$ cat src/rtl/usart_pkg.sv
// Shared definitions for the USART receive/transmit blocks.
//   rx_state_e    : receiver frame FSM states
//   OVS           : oversample ticks per bit
//   SAMPLE_PT     : tick within a bit at which the line is sampled
//   BITS_PER_BYTE : data bits per character
//   parity8()     : parity bit a transmitter would send for a byte
package usart_pkg;

  typedef enum logic [2:0] {IDLE, START, DATA, PARITY, STOP} rx_state_e;

  localparam int OVS           = 16;
  localparam int SAMPLE_PT     = 8;
  localparam int BITS_PER_BYTE = 8;

  // Even parity is the XOR of the data; odd parity inverts it.
  function automatic logic parity8(input logic [7:0] b, input logic odd);
    return (^b) ^ odd;
  endfunction

endpackage

$ cat src/rtl/usart_baud_tick.sv
// Oversample tick generator.
//   CLK     : system clock
//   CLR     : synchronous active-high reset
//   restart : realign the divider (start-bit edge); no tick in this cycle
//   tick    : one-CLK pulse every OVS_DIV cycles
module usart_baud_tick #(
  parameter int OVS_DIV = 27
) (
  input  logic CLK,
  input  logic CLR,
  input  logic restart,
  output logic tick
);

  localparam int DW = (OVS_DIV > 1) ? $clog2(OVS_DIV) : 1;

  logic [DW-1:0] div_q;
  logic          wrap;

  assign wrap = (div_q == DW'(OVS_DIV - 1));
  assign tick = wrap && !restart;

  always_ff @(posedge CLK) begin
    if (CLR)                  div_q <= '0;
    else if (restart || wrap) div_q <= '0;
    else                      div_q <= div_q + 1'b1;
  end

endmodule

$ cat src/rtl/usart_word_rx.sv
// Multi-byte USART receiver: assembles DATA_BYTES characters (8N1 / 8E1 / 8O1)
// into one word, first byte in the low lane.
//   CLK         : system clock
//   CLR         : synchronous active-high reset
//   Rx          : serial line, idle high, asynchronous
//   CLR_Rec     : read acknowledge; clears Data_Ready, parity_err, overrun
//   Data_Rx     : last completed word (held after acknowledge)
//   Data_Ready  : word valid until acknowledged
//   parity_err  : some byte of the presented word failed parity
//   frame_err   : one-CLK pulse, stop bit sampled low
//   overrun     : sticky, a word completed while Data_Ready was set
//   timeout_err : one-CLK pulse, partial word dropped after inter-byte idle
module usart_word_rx
  import usart_pkg::*;
#(
  parameter int DATA_BYTES   = 4,
  parameter int OVS_DIV      = 27,
  parameter int PARITY_EN    = 1,
  parameter int PARITY_ODD   = 0,
  parameter int TIMEOUT_BITS = 20
) (
  input  logic                    CLK,
  input  logic                    CLR,
  input  logic                    Rx,
  input  logic                    CLR_Rec,
  output logic [8*DATA_BYTES-1:0] Data_Rx,
  output logic                    Data_Ready,
  output logic                    parity_err,
  output logic                    frame_err,
  output logic                    overrun,
  output logic                    timeout_err
);

  localparam int W        = 8 * DATA_BYTES;
  localparam int IW       = $clog2(DATA_BYTES + 1);
  localparam int TO_TICKS = TIMEOUT_BITS * OVS;
  localparam int TW       = $clog2(TO_TICKS + 1);

  // Synchroniser; reset high so leaving reset never looks like a start edge.
  logic rx_s1_q, rx_s2_q, rx_prev_q;

  always_ff @(posedge CLK) begin
    if (CLR) begin
      rx_s1_q   <= 1'b1;
      rx_s2_q   <= 1'b1;
      rx_prev_q <= 1'b1;
    end else begin
      rx_s1_q   <= Rx;
      rx_s2_q   <= rx_s1_q;
      rx_prev_q <= rx_s2_q;
    end
  end

  rx_state_e              state_q;
  logic [3:0]             ovs_q;
  logic [2:0]             bit_q;
  logic [7:0]             shift_q;
  logic [IW-1:0]          idx_q;
  logic [W-1:0]           word_q;
  logic                   wpar_q;
  logic [TW-1:0]          to_q;
  logic [W-1:0]           data_q;
  logic                   rdy_q, perr_q, ferr_q, ovr_q, terr_q;

  logic tick, fall, start_edge, bit_mid, partial, complete;

  assign fall       = rx_prev_q & ~rx_s2_q;
  assign start_edge = (state_q == IDLE) && fall;
  // Past the start bit the 4-bit counter wraps every 16 ticks, so each
  // wrap lands exactly one bit-time after the previous mid-bit sample.
  assign bit_mid    = tick && (ovs_q == 4'(OVS - 1));
  assign partial    = (idx_q != '0) && (idx_q != IW'(DATA_BYTES));
  assign complete   = (idx_q == IW'(DATA_BYTES));

  usart_baud_tick #(.OVS_DIV(OVS_DIV)) u_tick (
    .CLK     (CLK),
    .CLR     (CLR),
    .restart (start_edge),
    .tick    (tick)
  );

  always_ff @(posedge CLK) begin
    if (CLR) begin
      state_q <= IDLE;
      ovs_q   <= '0;
      bit_q   <= '0;
      shift_q <= '0;
      idx_q   <= '0;
      word_q  <= '0;
      wpar_q  <= 1'b0;
      to_q    <= '0;
      data_q  <= '0;
      rdy_q   <= 1'b0;
      perr_q  <= 1'b0;
      ferr_q  <= 1'b0;
      ovr_q   <= 1'b0;
      terr_q  <= 1'b0;
    end else begin
      ferr_q <= 1'b0;
      terr_q <= 1'b0;

      case (state_q)
        IDLE: begin
          if (fall) begin
            state_q <= START;
            ovs_q   <= '0;
          end
        end
        START: begin
          if (tick) begin
            if (ovs_q == 4'(SAMPLE_PT - 1)) begin
              ovs_q   <= '0;
              bit_q   <= '0;
              // High at mid start bit is a glitch: drop it silently.
              state_q <= rx_s2_q ? IDLE : DATA;
            end else begin
              ovs_q <= ovs_q + 4'd1;
            end
          end
        end
        DATA: begin
          if (tick) ovs_q <= ovs_q + 4'd1;
          if (bit_mid) begin
            shift_q <= {rx_s2_q, shift_q[7:1]};
            bit_q   <= bit_q + 3'd1;
            if (bit_q == 3'(BITS_PER_BYTE - 1))
              state_q <= (PARITY_EN != 0) ? PARITY : STOP;
          end
        end
        PARITY: begin
          if (tick) ovs_q <= ovs_q + 4'd1;
          if (bit_mid) begin
            if (rx_s2_q != parity8(shift_q, PARITY_ODD != 0)) wpar_q <= 1'b1;
            state_q <= STOP;
          end
        end
        STOP: begin
          if (tick) ovs_q <= ovs_q + 4'd1;
          if (bit_mid) begin
            // Back to IDLE at mid stop bit so a following start edge is seen.
            state_q <= IDLE;
            if (!rx_s2_q) begin
              ferr_q <= 1'b1;
              idx_q  <= '0;
              wpar_q <= 1'b0;
            end else begin
              for (int i = 0; i < DATA_BYTES; i++)
                if (idx_q == IW'(i)) word_q[i*8 +: 8] <= shift_q;
              idx_q <= idx_q + 1'b1;
            end
          end
        end
        default: state_q <= IDLE;
      endcase

      // Inter-byte watchdog, only between bytes of an unfinished word.
      if (state_q == IDLE && partial && !fall) begin
        if (tick) begin
          if (to_q == TW'(TO_TICKS - 1)) begin
            terr_q <= 1'b1;
            idx_q  <= '0;
            wpar_q <= 1'b0;
            to_q   <= '0;
          end else begin
            to_q <= to_q + 1'b1;
          end
        end
      end else begin
        to_q <= '0;
      end

      // Completion takes priority over a same-cycle acknowledge.
      if (complete) begin
        data_q <= word_q;
        perr_q <= wpar_q;
        wpar_q <= 1'b0;
        idx_q  <= '0;
        rdy_q  <= 1'b1;
        ovr_q  <= (ovr_q | rdy_q) & ~CLR_Rec;
      end else if (CLR_Rec) begin
        rdy_q  <= 1'b0;
        perr_q <= 1'b0;
        ovr_q  <= 1'b0;
      end
    end
  end

  assign Data_Rx     = data_q;
  assign Data_Ready  = rdy_q;
  assign parity_err  = perr_q;
  assign frame_err   = ferr_q;
  assign overrun     = ovr_q;
  assign timeout_err = terr_q;

endmodule

$ cat config.mk
export PLATFORM = asap7
export DESIGN_NAME = usart_word_rx
export DESIGN_NICKNAME = d
export VERILOG_FILES = /design/src/rtl/usart_pkg.sv /design/src/rtl/usart_baud_tick.sv /design/src/rtl/usart_word_rx.sv
export SDC_FILE = /design/constraint.sdc
export NUM_CORES = 1
export LEC_CHECK = 0
export ABC_CLOCK_PERIOD_IN_PS = 720
export BUFFER_PORTS_ARGS = -buffer_cell BUFx2_ASAP7_75t_R
export CORE_MARGIN = 2.5
export CORE_UTILIZATION = 60
export CORNER = WC
export DETAILED_ROUTE_END_ITERATION = 10
export HOLD_SLACK_MARGIN = 2.0
export PLACE_DENSITY_LB_ADDON = 0.1
export SLEW_MARGIN = 40
export SYNTH_ARGS = -nofsm -noshare
export SYNTH_HDL_FRONTEND = slang
export SYNTH_HIERARCHICAL = 1
export SYNTH_MINIMUM_KEEP_SIZE = 0
export SYNTH_SLANG_ARGS = --single-unit
$ cat constraint.sdc
# times in ps, capacitances in fF
create_clock -name CLK -period 720 [get_ports CLK]
set_input_delay 144 -clock CLK [delete_from_list [all_inputs] [get_ports CLK]]
set_output_delay 144 -clock CLK [all_outputs]
set_load 3 [all_outputs]
==> results.md, run 1 <==
* Total power at 0.260 mW
* Syn nets at 592
* Synth area leader: DFFHQNx1
* Place WS at ~43 ps
* HP Start: rx_s1_q
* Placed cells at 614
* Total length of routed wires at roughly 1100 um
* Post-CTS Hold Buffers at 0
* Setup Viol. Count Final at 0
* Final GP Congestion at 0.539
* First-pass GRT wire length at between 1500 and 2000 um
* Final worst slack at between 20 and 25 ps
* Latest clock arrival within the worst-skew pair at just under 100 ps
* CP Data Arrival Time at just under 800 ps
* Post-DP Area at about 72 um2
* Max-slew violation count at 0
* PD cells at between 3000 and 4000 nW/um2
* Die area at 266 um2
* Top FF cell, synth: DFFHQNx1
* Relative slew slack at between 50% and 60%
* Area of the core at 124 um2
* Fin crit share at between 90% and 100%
* IO Pins at 41
* Vias per std cell at 6.61
* Syn Area/Cell at 0.131 um2
* Die W at around 16 um
* CP Data Required Time at roughly 800 ps
* Synth Register Bits at 108
* Reg2Reg Depth at 11
* Final Cell Area at roughly 76 um2
* Grt total ovfl at 0
* I/O Buffers at 40
* Post-synthesis adder-cell area fraction at 0%
* CTS tree: built
* Static Leak at ~1100 nW
* Setup total negative slack at 0 ps
* Crit Path Class: flop to flop
* Status: finished clean
* Async S/R FF share, synth at 0%
* VDD IR max at roughly 3.9 mV
* Fmax at approximately 1400 MHz
* H-tree levels at 3
* Number of global-route vias before repair at around 3900
* Clock sink count at about 110
* Synth top area cells: DFFHQNx1, OA211x2, NAND2x1
* Part of the Yosys area used for sequential elements at between 40% and 50%
* RSZ-0062 raised after global routing: no
* Largest family of logic cells by synthesized area: simple AND/OR/NAND/NOR gates
* Worst-margin pin slew at between 100 and 150 ps
* CTS root buf: BUFx4
* Non-Filler Instances at ~630
* P&R area growth vs syn at -1.67%
* Resized cells post-CTS at 0
* Layout cell share with drive strength beyond 1 at 37.0%
* Die Span Y at 16.3 um
* R2r endpoint: word_q[11]
* Ys Warns at 33
* DPL Wire Length at 789 um
* Clock Skews at 7.22 ps
* CP cell instances: NOR2x2, AND4x2, AND2x2, INVx1, OR4x2, OR3x1, OR3x1, BUFx3, BUFx3, NAND2x1, OA211x2
* Crit path max-delay cell type: DFFHQNx1
* Critical path origin: u_tick/div_q[1]
* Worst R2R Setup Slack at roughly 22 ps
* Synthesized area at between 70 and 80 um2
* Via count at around 4200
* Area share of and/or/nand/nor cells after synthesis at a little over a fifth
* Max cap viols at 0
* Worst-path fanout max at 7
* Wire per inst at between 1.5 and 2 um
* Worst path max stage delay at 118 ps
* Layout Utilization at roughly three fifths
* Initial Util at approximately 60%
* Worst hold slack at roughly 67 ps
* Gate count of the mapped netlist at ~590
* Residual DRC count at 0
* Number of CTS-inserted buffers at 9
* Largest net degree at the start of global routing at 36
* Post-layout nets at about 550
* Global Route Usage Sum at under 10%
* TritonRoute pass-1 iters at 4
* Hold path cells at 1
* XOR/XNOR Fraction of Synth Area at ~2.5%
* Row count at between 40 and 50
* Final count of hold timing violations at 0
* Initial DRC count at ~110
* Post-CTS setup buffers at 0
* Tightest Hold Check Type: flop to flop
* Unique cell type count in the Yosys netlist at 36
* CTS Buffer Depth at 2
* CP startpoint kind: flop
* Final min period at about 700 ps
* Compound-Gate Fraction of Synth Area at between 15 and 20%
* Hold EP: rx_s2_q
* Synth top area share at between 40 and 50%
* DRT antenna net count at 0
* Worst-path clk slew at around 47 ps
* FF-to-FF Start: u_tick/div_q[1]
* Worst setup EP type: flop
* Diodes inserted at 0
## critical path, delay by kind of cell (launching register included)
family | cells | cell delay, ps
flops | 1 | 118
simple gates | 7 | 383
buf+inv | 3 | 131
compound gates | 1 | 41
## synthesized netlist by cell type (2+ instances only)
| cell | number |
|---|---|
| AND2x2 | 10 |
| AND2x4 | 3 |
| AND3x1 | 18 |
| AND4x1 | 9 |
| AO21x1 | 19 |
| AOI211x1 | 3 |
| BUFx12f | 3 |
| BUFx2 | 63 |
| BUFx3 | 8 |
| BUFx5 | 2 |
| BUFx6f | 31 |
| DFFHQNx1 | 108 |
| INVx1 | 66 |
| NAND2x1 | 84 |
| NOR2x1 | 16 |
| OA211x2 | 75 |
| OA21x2 | 16 |
| OAI21x1 | 2 |
| OR2x2 | 9 |
| OR3x1 | 15 |
| OR4x1 | 3 |
| XNOR2x2 | 9 |
| XOR2x2 | 3 |
## layout make-up
type,instances,area (um2)
clock buffer,13,2.35
sequential,108,31.5
clock inverter,3,0.510
timing repair buffer,57,4.58
multi-input combinational,305,31.3
tap,82,2.39
inverter,66,2.90
fill,679,48.8
## cells by family after synthesis
family | after synthesis
xor gates and xnor gates | 12
and+or+nand+nor | 174
DFF | 108
buffers and inverters | 175
AOI/OAI and AO/OA | 119
## sequential cells by signal, indices dropped and copies added, names as in the netlist
name          cells
idx_q             3
shift_q           8
ovs_q             4
timeout_err       1
to_q              9
word_q           32
state_q           3
rx_s2_q           1
overrun           1
rx_s1_q           1
parity_err        1
wpar_q            1
frame_err         1
bit_q             3
u_tick/div_q      5
rx_prev_q         1
Data_Rx          32
Data_Ready        1
## metal layers
layer  wire length, um  share of wire [%]  up-vias  global-route usage [%]
M1                   -                  -     1778                       -
M2                 473                 43     2239                    12.0
M3                 539                 49      136                    10.2
M4                  54                4.9       38                    1.12
M5                  37                3.3        0                    1.93
M6                   0                  0        0                       0
M7                   0                  0        -                       0
## where the power goes
part	switching, mW	leakage [nW]	internal [mW]
Clock	0.0475	51.5	0.0545
Sequential	0.000898	273	0.140
Combinational	0.00942	736	0.00633
Total	0.0578	1060	0.201
## cell usage in the layout, fill, tap and decap left out, types with 2 or more instances in the layout
master	count
OR4x1	3
XOR2x2	3
OR2x2	9
AND4x1	9
INVx1	65
AND2x4	3
AND2x2	10
DFFHQNx1	108
OAI21x1	2
XNOR2x2	9
OR3x1	15
AND3x1	18
BUFx2	48
BUFx12	2
BUFx24	3
NOR2x1	16
BUFx4	9
OA21x2	16
AO21x1	19
AOI211x1	3
NAND2x1	84
BUFx3	7
OA211x2	75
## how the worst max path moves through the flow
stage / end / slack, ps / cells after the start
finish: word_q[11] / 22 / 11
detailed placement: word_q[30] / 43 / 11
global placement: word_q[28] / 67 / 9
global route: word_q[11] / 4 / 11
floorplan: word_q[15] / 50 / 15
CTS: word_q[30] / 34 / 11
(Power assumes the default switching activity.)
==> run 2, diff against run 1 <==
- ABC_AREA: not set -> 1
- CORE_UTILIZATION: 60 -> 61
==> results.md, run 2 <==
* Initial DRC count at 97 (-11%)
* Static Leak at 1030 nW (-2.8%)
* Reg2Reg Depth at 10 (-1)
* Synth Register Bits at 108 (unchanged)
* M3 WL at 601 um (+12%)
* Most frequent cells in the layout: DFFHQNx1, INVx1, AOI21x1
* Synthesized area at 79.3 um2 (+3.2%)
* Relative slew slack at 44.4% (-10 points)
* PD cells at 3000 nW/um2 (-13%)
* Post-CTS setup buffers at 0 (unchanged)
* I/O Buffers at 40 (unchanged)
* P&R area growth vs syn at 5.24%
* Status: finished clean
* Clock sink count at 108 (unchanged)
* Layout Utilization at 66.5% (+5.7 points)
* Diodes inserted at 0 (unchanged)
* Wire per inst at 1.75 um (+0.18%)
* Synth top area share at 39.7% (-1.3 points)
* End of the critical path: word_q[11]
* Max-slew violation count at 0 (unchanged)
* Vias per std cell at 6.45 (-2.4%)
* Largest net degree at the start of global routing at 34 (-5.6%)
* Post-CTS Hold Buffers at 0 (unchanged)
* Max cap viols at 0 (unchanged)
* Ys Warns at 33 (unchanged)
* XOR/XNOR Fraction of Synth Area at 2.63% (+0.12 points)
* Via count at 4444 (+6.0%)
* Worst-margin pin slew at 178 ps (+32.5 ps)
* Crit Path Class: flop to flop
* Post-DP Area at 80.8 um2 (+12%)
* Final count of hold timing violations at 0 (unchanged)
* Critical path origin: state_q[2]
* Clock Skews at 7.05 ps (-0.172 ps)
* TritonRoute pass-1 iters at 3 (-1)
* DPL Wire Length at 896 um (+14%)
* IO Pins at 41 (unchanged)
* Gate count of the mapped netlist at 578 (-1.7%)
* Worst-path clk slew at 45 ps (-2 ps)
* WL M2 at 491 um (+3.8%)
* VDD IR max at 1.31 mV (-67%)
* Setup Viol. Count Final at 0 (unchanged)
* RSZ-0062 raised after global routing: no
* Final Cell Area at 83.5 um2 (+10%)
* Place WS at 147 ps (+104 ps)
* FF-to-FF Start: state_q[2]
* Resized cells post-CTS at 0 (unchanged)
* Final GP Congestion at 0.526 (-2.4%)
* Most common cell after layout, fill and taps aside: DFFHQNx1
* Most instantiated cells after synthesis: DFFHQNx1, INVx1, AOI21x1, OAI21x1, NAND3x1
* CTS root buf: BUFx4
* Largest family of logic cells by synthesized area: compound AO/OA/AOI/OAI gates
* First-pass GRT wire length at 2000 um (+9.0%)
* CP startpoint kind: flop
* Grt total ovfl at 0 (unchanged)
* Post-layout nets at 606 (+10%)
* Final min period at 584 ps (-114 ps)
* Layout cell share with drive strength beyond 1 at 27.0% (-9.9 points)
* Compound-Gate Fraction of Synth Area at 23.2% (+5.8 points)
* R2r endpoint: word_q[11]
* Tightest Hold Check Type: flop to flop
* M4 wire len at 72 um (+33%)
* Syn Area/Cell at 0.137 um2 (+5.0%)
* Area share of and/or/nand/nor cells after synthesis at 22.1% (+1.3 points)
* Latest clock arrival within the worst-skew pair at 98 ps (about the same)
* Fill count at 660 (-2.8%)
* Area of the core at 126 um2 (+0.96%)
* Total length of routed wires at 1200 um (+8.9%)
* Initial Util at 63.2% (+1.4 points)
* Number of global-route vias before repair at 4231 (+8.2%)
* CTS Buffer Depth at 2 (unchanged)
* Unique cell type count in the Yosys netlist at 38 (+5.6%)
* Fin crit share at 81.1% (-16 points)
* CP Data Required Time at 794 ps (-3 ps)
* Setup total negative slack at 0 ps (unchanged)
* Part of the Yosys area used for sequential elements at 39.7% (-1.3 points)
* Async S/R FF share, synth at 0% (unchanged)
* Residual DRC count at 0 (unchanged)
* Fmax at 1710 MHz (+20%)
* Post-synthesis adder-cell area fraction at 0% (unchanged)
* Die area at 269 um2 (+1.1%)
* Most frequent cell after synthesis: DFFHQNx1
* Global Route Usage Sum at 5.70% (+0.50 points)
* Die Span Y at 16.4 um (+0.53%)
* Worst setup EP type: flop
* Hold path cells at 1 (unchanged)
* Worst-path fanout max at 32 (+25)
* H-tree levels at 3 (unchanged)
* Synth top area cells: DFFHQNx1, NAND3x1, AOI21x1
* CP Data Arrival Time at 657 ps (-118 ps)
* Total power at 0.250 mW (-3.8%)
* Final worst slack at 136 ps (+114 ps)
* Worst R2R Setup Slack at 136 ps (+114 ps)
* Top FF cell, synth: DFFHQNx1
* Die W at 16.4 um (+0.53%)
* Row count at 41 (unchanged)
* Syn nets at 582 (-1.7%)
* CTS tree: built
* DRT antenna net count at 0 (unchanged)
* Synth area leader: DFFHQNx1
* Number of CTS-inserted buffers at 9 (unchanged)
run 2: cell count changes in the layout (fill, tap and decap cells not counted), moves of 7 or more:
cell / before / now
OA211x2: 75 / 8
NAND2x1: 84 / 28
AOI21x1: 1 / 48
INVx1: 65 / 106
NAND3x1: 0 / 40
OAI21x1: 2 / 41
AO22x2: 0 / 30
OR3x1: 15 / 2
INVx2: 1 / 10
NOR2x1: 16 / 24
NOR2x2: 1 / 9
OA21x2: 16 / 8
AO21x1: 19 / 12
OR2x2: 9 / 2
run 2: metal layers:
metal,global-route usage (%),share of wire (%),up-vias
M1,-,-,1906
M2,13.0,41,2391
M3,11.3,50,116
M4,1.52,6.0,31
M5,1.87,3.2,0
M6,0,0,0
M7,0,0,-
run 2: cell type report:
cell class	count	area [um2]	area share (%)
multi-input combinational	316	38.0	45.6
clock buffer	14	1.95	2.34
clock inverter	2	0.423	0.507
sequential	108	31.5	37.7
inverter	118	5.39	6.46
tap	82	2.39	2.86
timing repair buffer	49	3.79	4.54
run 2: per-stage QoR:
stage / instances / hold slack (ps)
floorplan: 578 / 67.4
global placement: 671 / 69.5
detailed placement: 671 / 69.2
CTS: 687 / 63.2
global route: 689 / 64.0
finish: 689 / 62.4
run 2: how the worst min path moves through the flow:
stage               slack [ps]  startpoint      end
finish                      62     rx_s1_q  rx_s2_q
global route                64     rx_s1_q  rx_s2_q
CTS                         63     rx_s1_q  rx_s2_q
floorplan                   67     rx_s1_q  rx_s2_q
detailed placement          69     rx_s1_q  rx_s2_q
global placement            70     rx_s1_q  rx_s2_q
run 2: critical path: stages (launching register included):
cell,delay (ps)
DFFHQNx1,111
AND3x1,72
AND3x1,59
NOR3x1,43
INVx3,31
NOR2x2,26
AND4x1,37
NAND2x1,16
BUFx3,98
OAI21x1,38
AOI21x1,22
run 2: logic make-up after synthesis:
family | Yosys count
xor+xnor | 13
simple gates | 150
compound gates | 153
buf+inv | 154
flops | 108
run 2: report_power, final:
part | internal, mW | switching [mW] | leakage [nW]
registers | 0.140 | 0.00179 | 273
clock network | 0.0423 | 0.0454 | 39.7
logic | 0.00625 | 0.0130 | 719
==> run 3, diff against run 2 <==
- ABC_CLOCK_PERIOD_IN_PS: 720 -> 610
- clock period: 720 -> 610 ps (I/O delays scaled with it)
==> results.md, run 3 (synthesis results as in run 2) <==
* Fin crit share at 93.5% (+12 points)
* Tightest Hold Check Type: primary input to flop
* End of the critical path: to_q[8]
* R2r endpoint: to_q[8]
* Resized cells post-CTS at 0 (unchanged)
* CTS Buffer Depth at 2 (unchanged)
* Residual DRC count at 0 (unchanged)
* Final GP Congestion at 0.521 (-0.89%)
* First-pass GRT wire length at 1980 um (-1.0%)
* CP bufs+invs at 2 (unchanged)
* Critical path origin: state_q[1]
* Fill count at 632 (-4.2%)
* DRT antenna net count at 0 (unchanged)
* Number of global-route vias before repair at 4220 (-0.26%)
* IO Pins at 41 (unchanged)
* Final count of hold timing violations at 0 (unchanged)
* Post-layout nets at 608 (+0.33%)
* Layout cell share with drive strength beyond 1 at 27.3% (+0.24 points)
* Die area at 269 um2 (unchanged)
* Total power at 0.284 mW (+14%)
* Setup total negative slack at 0 ps (unchanged)
* Number of cells on the critical path at 11 (+1)
* Static Leak at 1030 nW (+0.25%)
* M4 usage at 1.40% (-0.12 points)
* Crit path top cell by count: NOR2x1
* Most common cell after layout, fill and taps aside: DFFHQNx1
* H-tree levels at 3 (unchanged)
* Crit path max-delay cell type: DFFHQNx1
* PD cells at 3400 nW/um2 (+14%)
* TritonRoute pass-1 iters at 4 (+1)
* Wire per inst at 1.74 um (-0.46%)
* Initial Util at 63.2% (unchanged)
* Post-CTS Hold Buffers at 0 (unchanged)
* Grt total ovfl at 0 (unchanged)
* Largest net degree at the start of global routing at 38 (+12%)
* Die Span Y at 16.4 um (unchanged)
* Setup Viol. Count Final at 0 (unchanged)
* M2 Use GR at 12.6% (-0.41 points)
* CP cell instances: AND3x1, AND3x1, NOR3x1, NAND2x1, NOR2x1, INVx1, NOR2x1, INVx1, NOR2x1, NOR2x1, OA21x2
* Reg2Reg Depth at 11 (+1)
* Via count at 4521 (+1.7%)
* CTS root buf: BUFx4
* Latest clock arrival within the worst-skew pair at 96 ps (-2 ps)
* Fmax at 1750 MHz (+2.3%)
* Diodes inserted at 0 (unchanged)
* Worst-margin pin slew at 174 ps (-3.58 ps)
* Worst-path fanout max at 5 (-84%)
* Worst path max stage delay at 106 ps (-5 ps)
* P&R area growth vs syn at 5.39%
* Worst R2R Setup Slack at 39 ps (-97 ps)
* Crit Path Class: flop to flop
* DPL Wire Length at 894 um (-0.21%)
* Worst-path clk slew at 45 ps (about the same)
* Final min period at 571 ps (-13.1 ps)
* CP Data Required Time at 687 ps (-106 ps)
* Die W at 16.4 um (unchanged)
* Crit path max-delay family: simple AND/OR/NAND/NOR gates
* I/O Buffers at 40 (unchanged)
* Total length of routed wires at 1200 um (-0.17%)
* CTS tree: built
* FF-to-FF Start: state_q[1]
* CP Data Arrival Time at 648 ps (-9 ps)
* Max cap viols at 0 (unchanged)
* Row count at 41 (unchanged)
* M3 usage at 11.5% (+0.15 points)
* CP startpoint kind: flop
* Status: finished clean
* Clock Skews at 6.51 ps (-0.537 ps)
* Area of the core at 126 um2 (unchanged)
* Initial DRC count at 89 (-8.2%)
* Clock sink count at 108 (unchanged)
* VDD IR max at 1.53 mV (+17%)
* RSZ-0062 raised after global routing: no
* Vias per std cell at 6.54 (+1.4%)
* Number of CTS-inserted buffers at 9 (unchanged)
* Most frequent cells in the layout: DFFHQNx1, INVx1, AOI21x1
* Max-slew violation count at 0 (unchanged)
* Worst setup EP type: flop
* Global Route Usage Sum at 5.59% (-0.11 points)
* Post-CTS setup buffers at 0 (unchanged)
* Relative slew slack at 45.5% (+1.1 points)
* Busiest metal layer after global routing: M2
==> run 3: changes by cell type in the layout (fill, tap and decap cells not counted), sizes merged <==
cell	change
INV	-1
BUF	+3
==> run 3: where the power goes <==
part	switching, mW	internal, mW	total, mW
combinational	0.0161	0.00812	0.0249
sequential	0.00158	0.166	0.168
clock	0.0522	0.0398	0.0920
total	0.0699	0.214	0.284
==> run 3: worst min-delay path by stage <==
stage          startpoint          to  slack [ps]  cells past startpoint
6_report              CLR  state_q[2]          46                      2
5_1_grt               CLR  state_q[0]          40                      2
4_1_cts               CLR  state_q[0]          44                      2
3_5_place_dp      rx_s1_q     rx_s2_q          69                      1
3_3_place_gp      rx_s1_q     rx_s2_q          70                      1
2_1_floorplan     rx_s1_q     rx_s2_q          67                      1
==> run 3: routing by layer <==
metal  share of wire (%)  wire length [um]
M7                     0                 0
M6                     0                 0
M5                   2.6                31
M4                   6.4                77
M3                    50               599
M2                    41               492
==> run 3: layout make-up <==
cell class	count	area (um2)	share of cell area [%]
flip-flops and latches	108	31.5	37.7
repair buffers	51	4.26	5.09
well taps	82	2.39	2.86
clock inverters	1	0.321	0.384
multi-input cells	316	38.0	45.5
inverters	118	5.39	6.45
clock buffers	15	1.71	2.04
==> run 3: stage by stage <==
stage / utilization (%) / worst slack, ps / instances / area [um2] / hold slack (ps)
floorplan: - / 71.1 / 578 / 79.3 / 67.4
global placement: 64.5 / 60.3 / 673 / 81.0 / 70.0
detailed placement: 64.6 / 48.0 / 673 / 81.0 / 69.4
CTS: 66.2 / 42.0 / 689 / 83.1 / 43.5
global route: 66.6 / 14.3 / 691 / 83.6 / 40.5
finish: 66.6 / 39.4 / 691 / 83.6 / 45.9
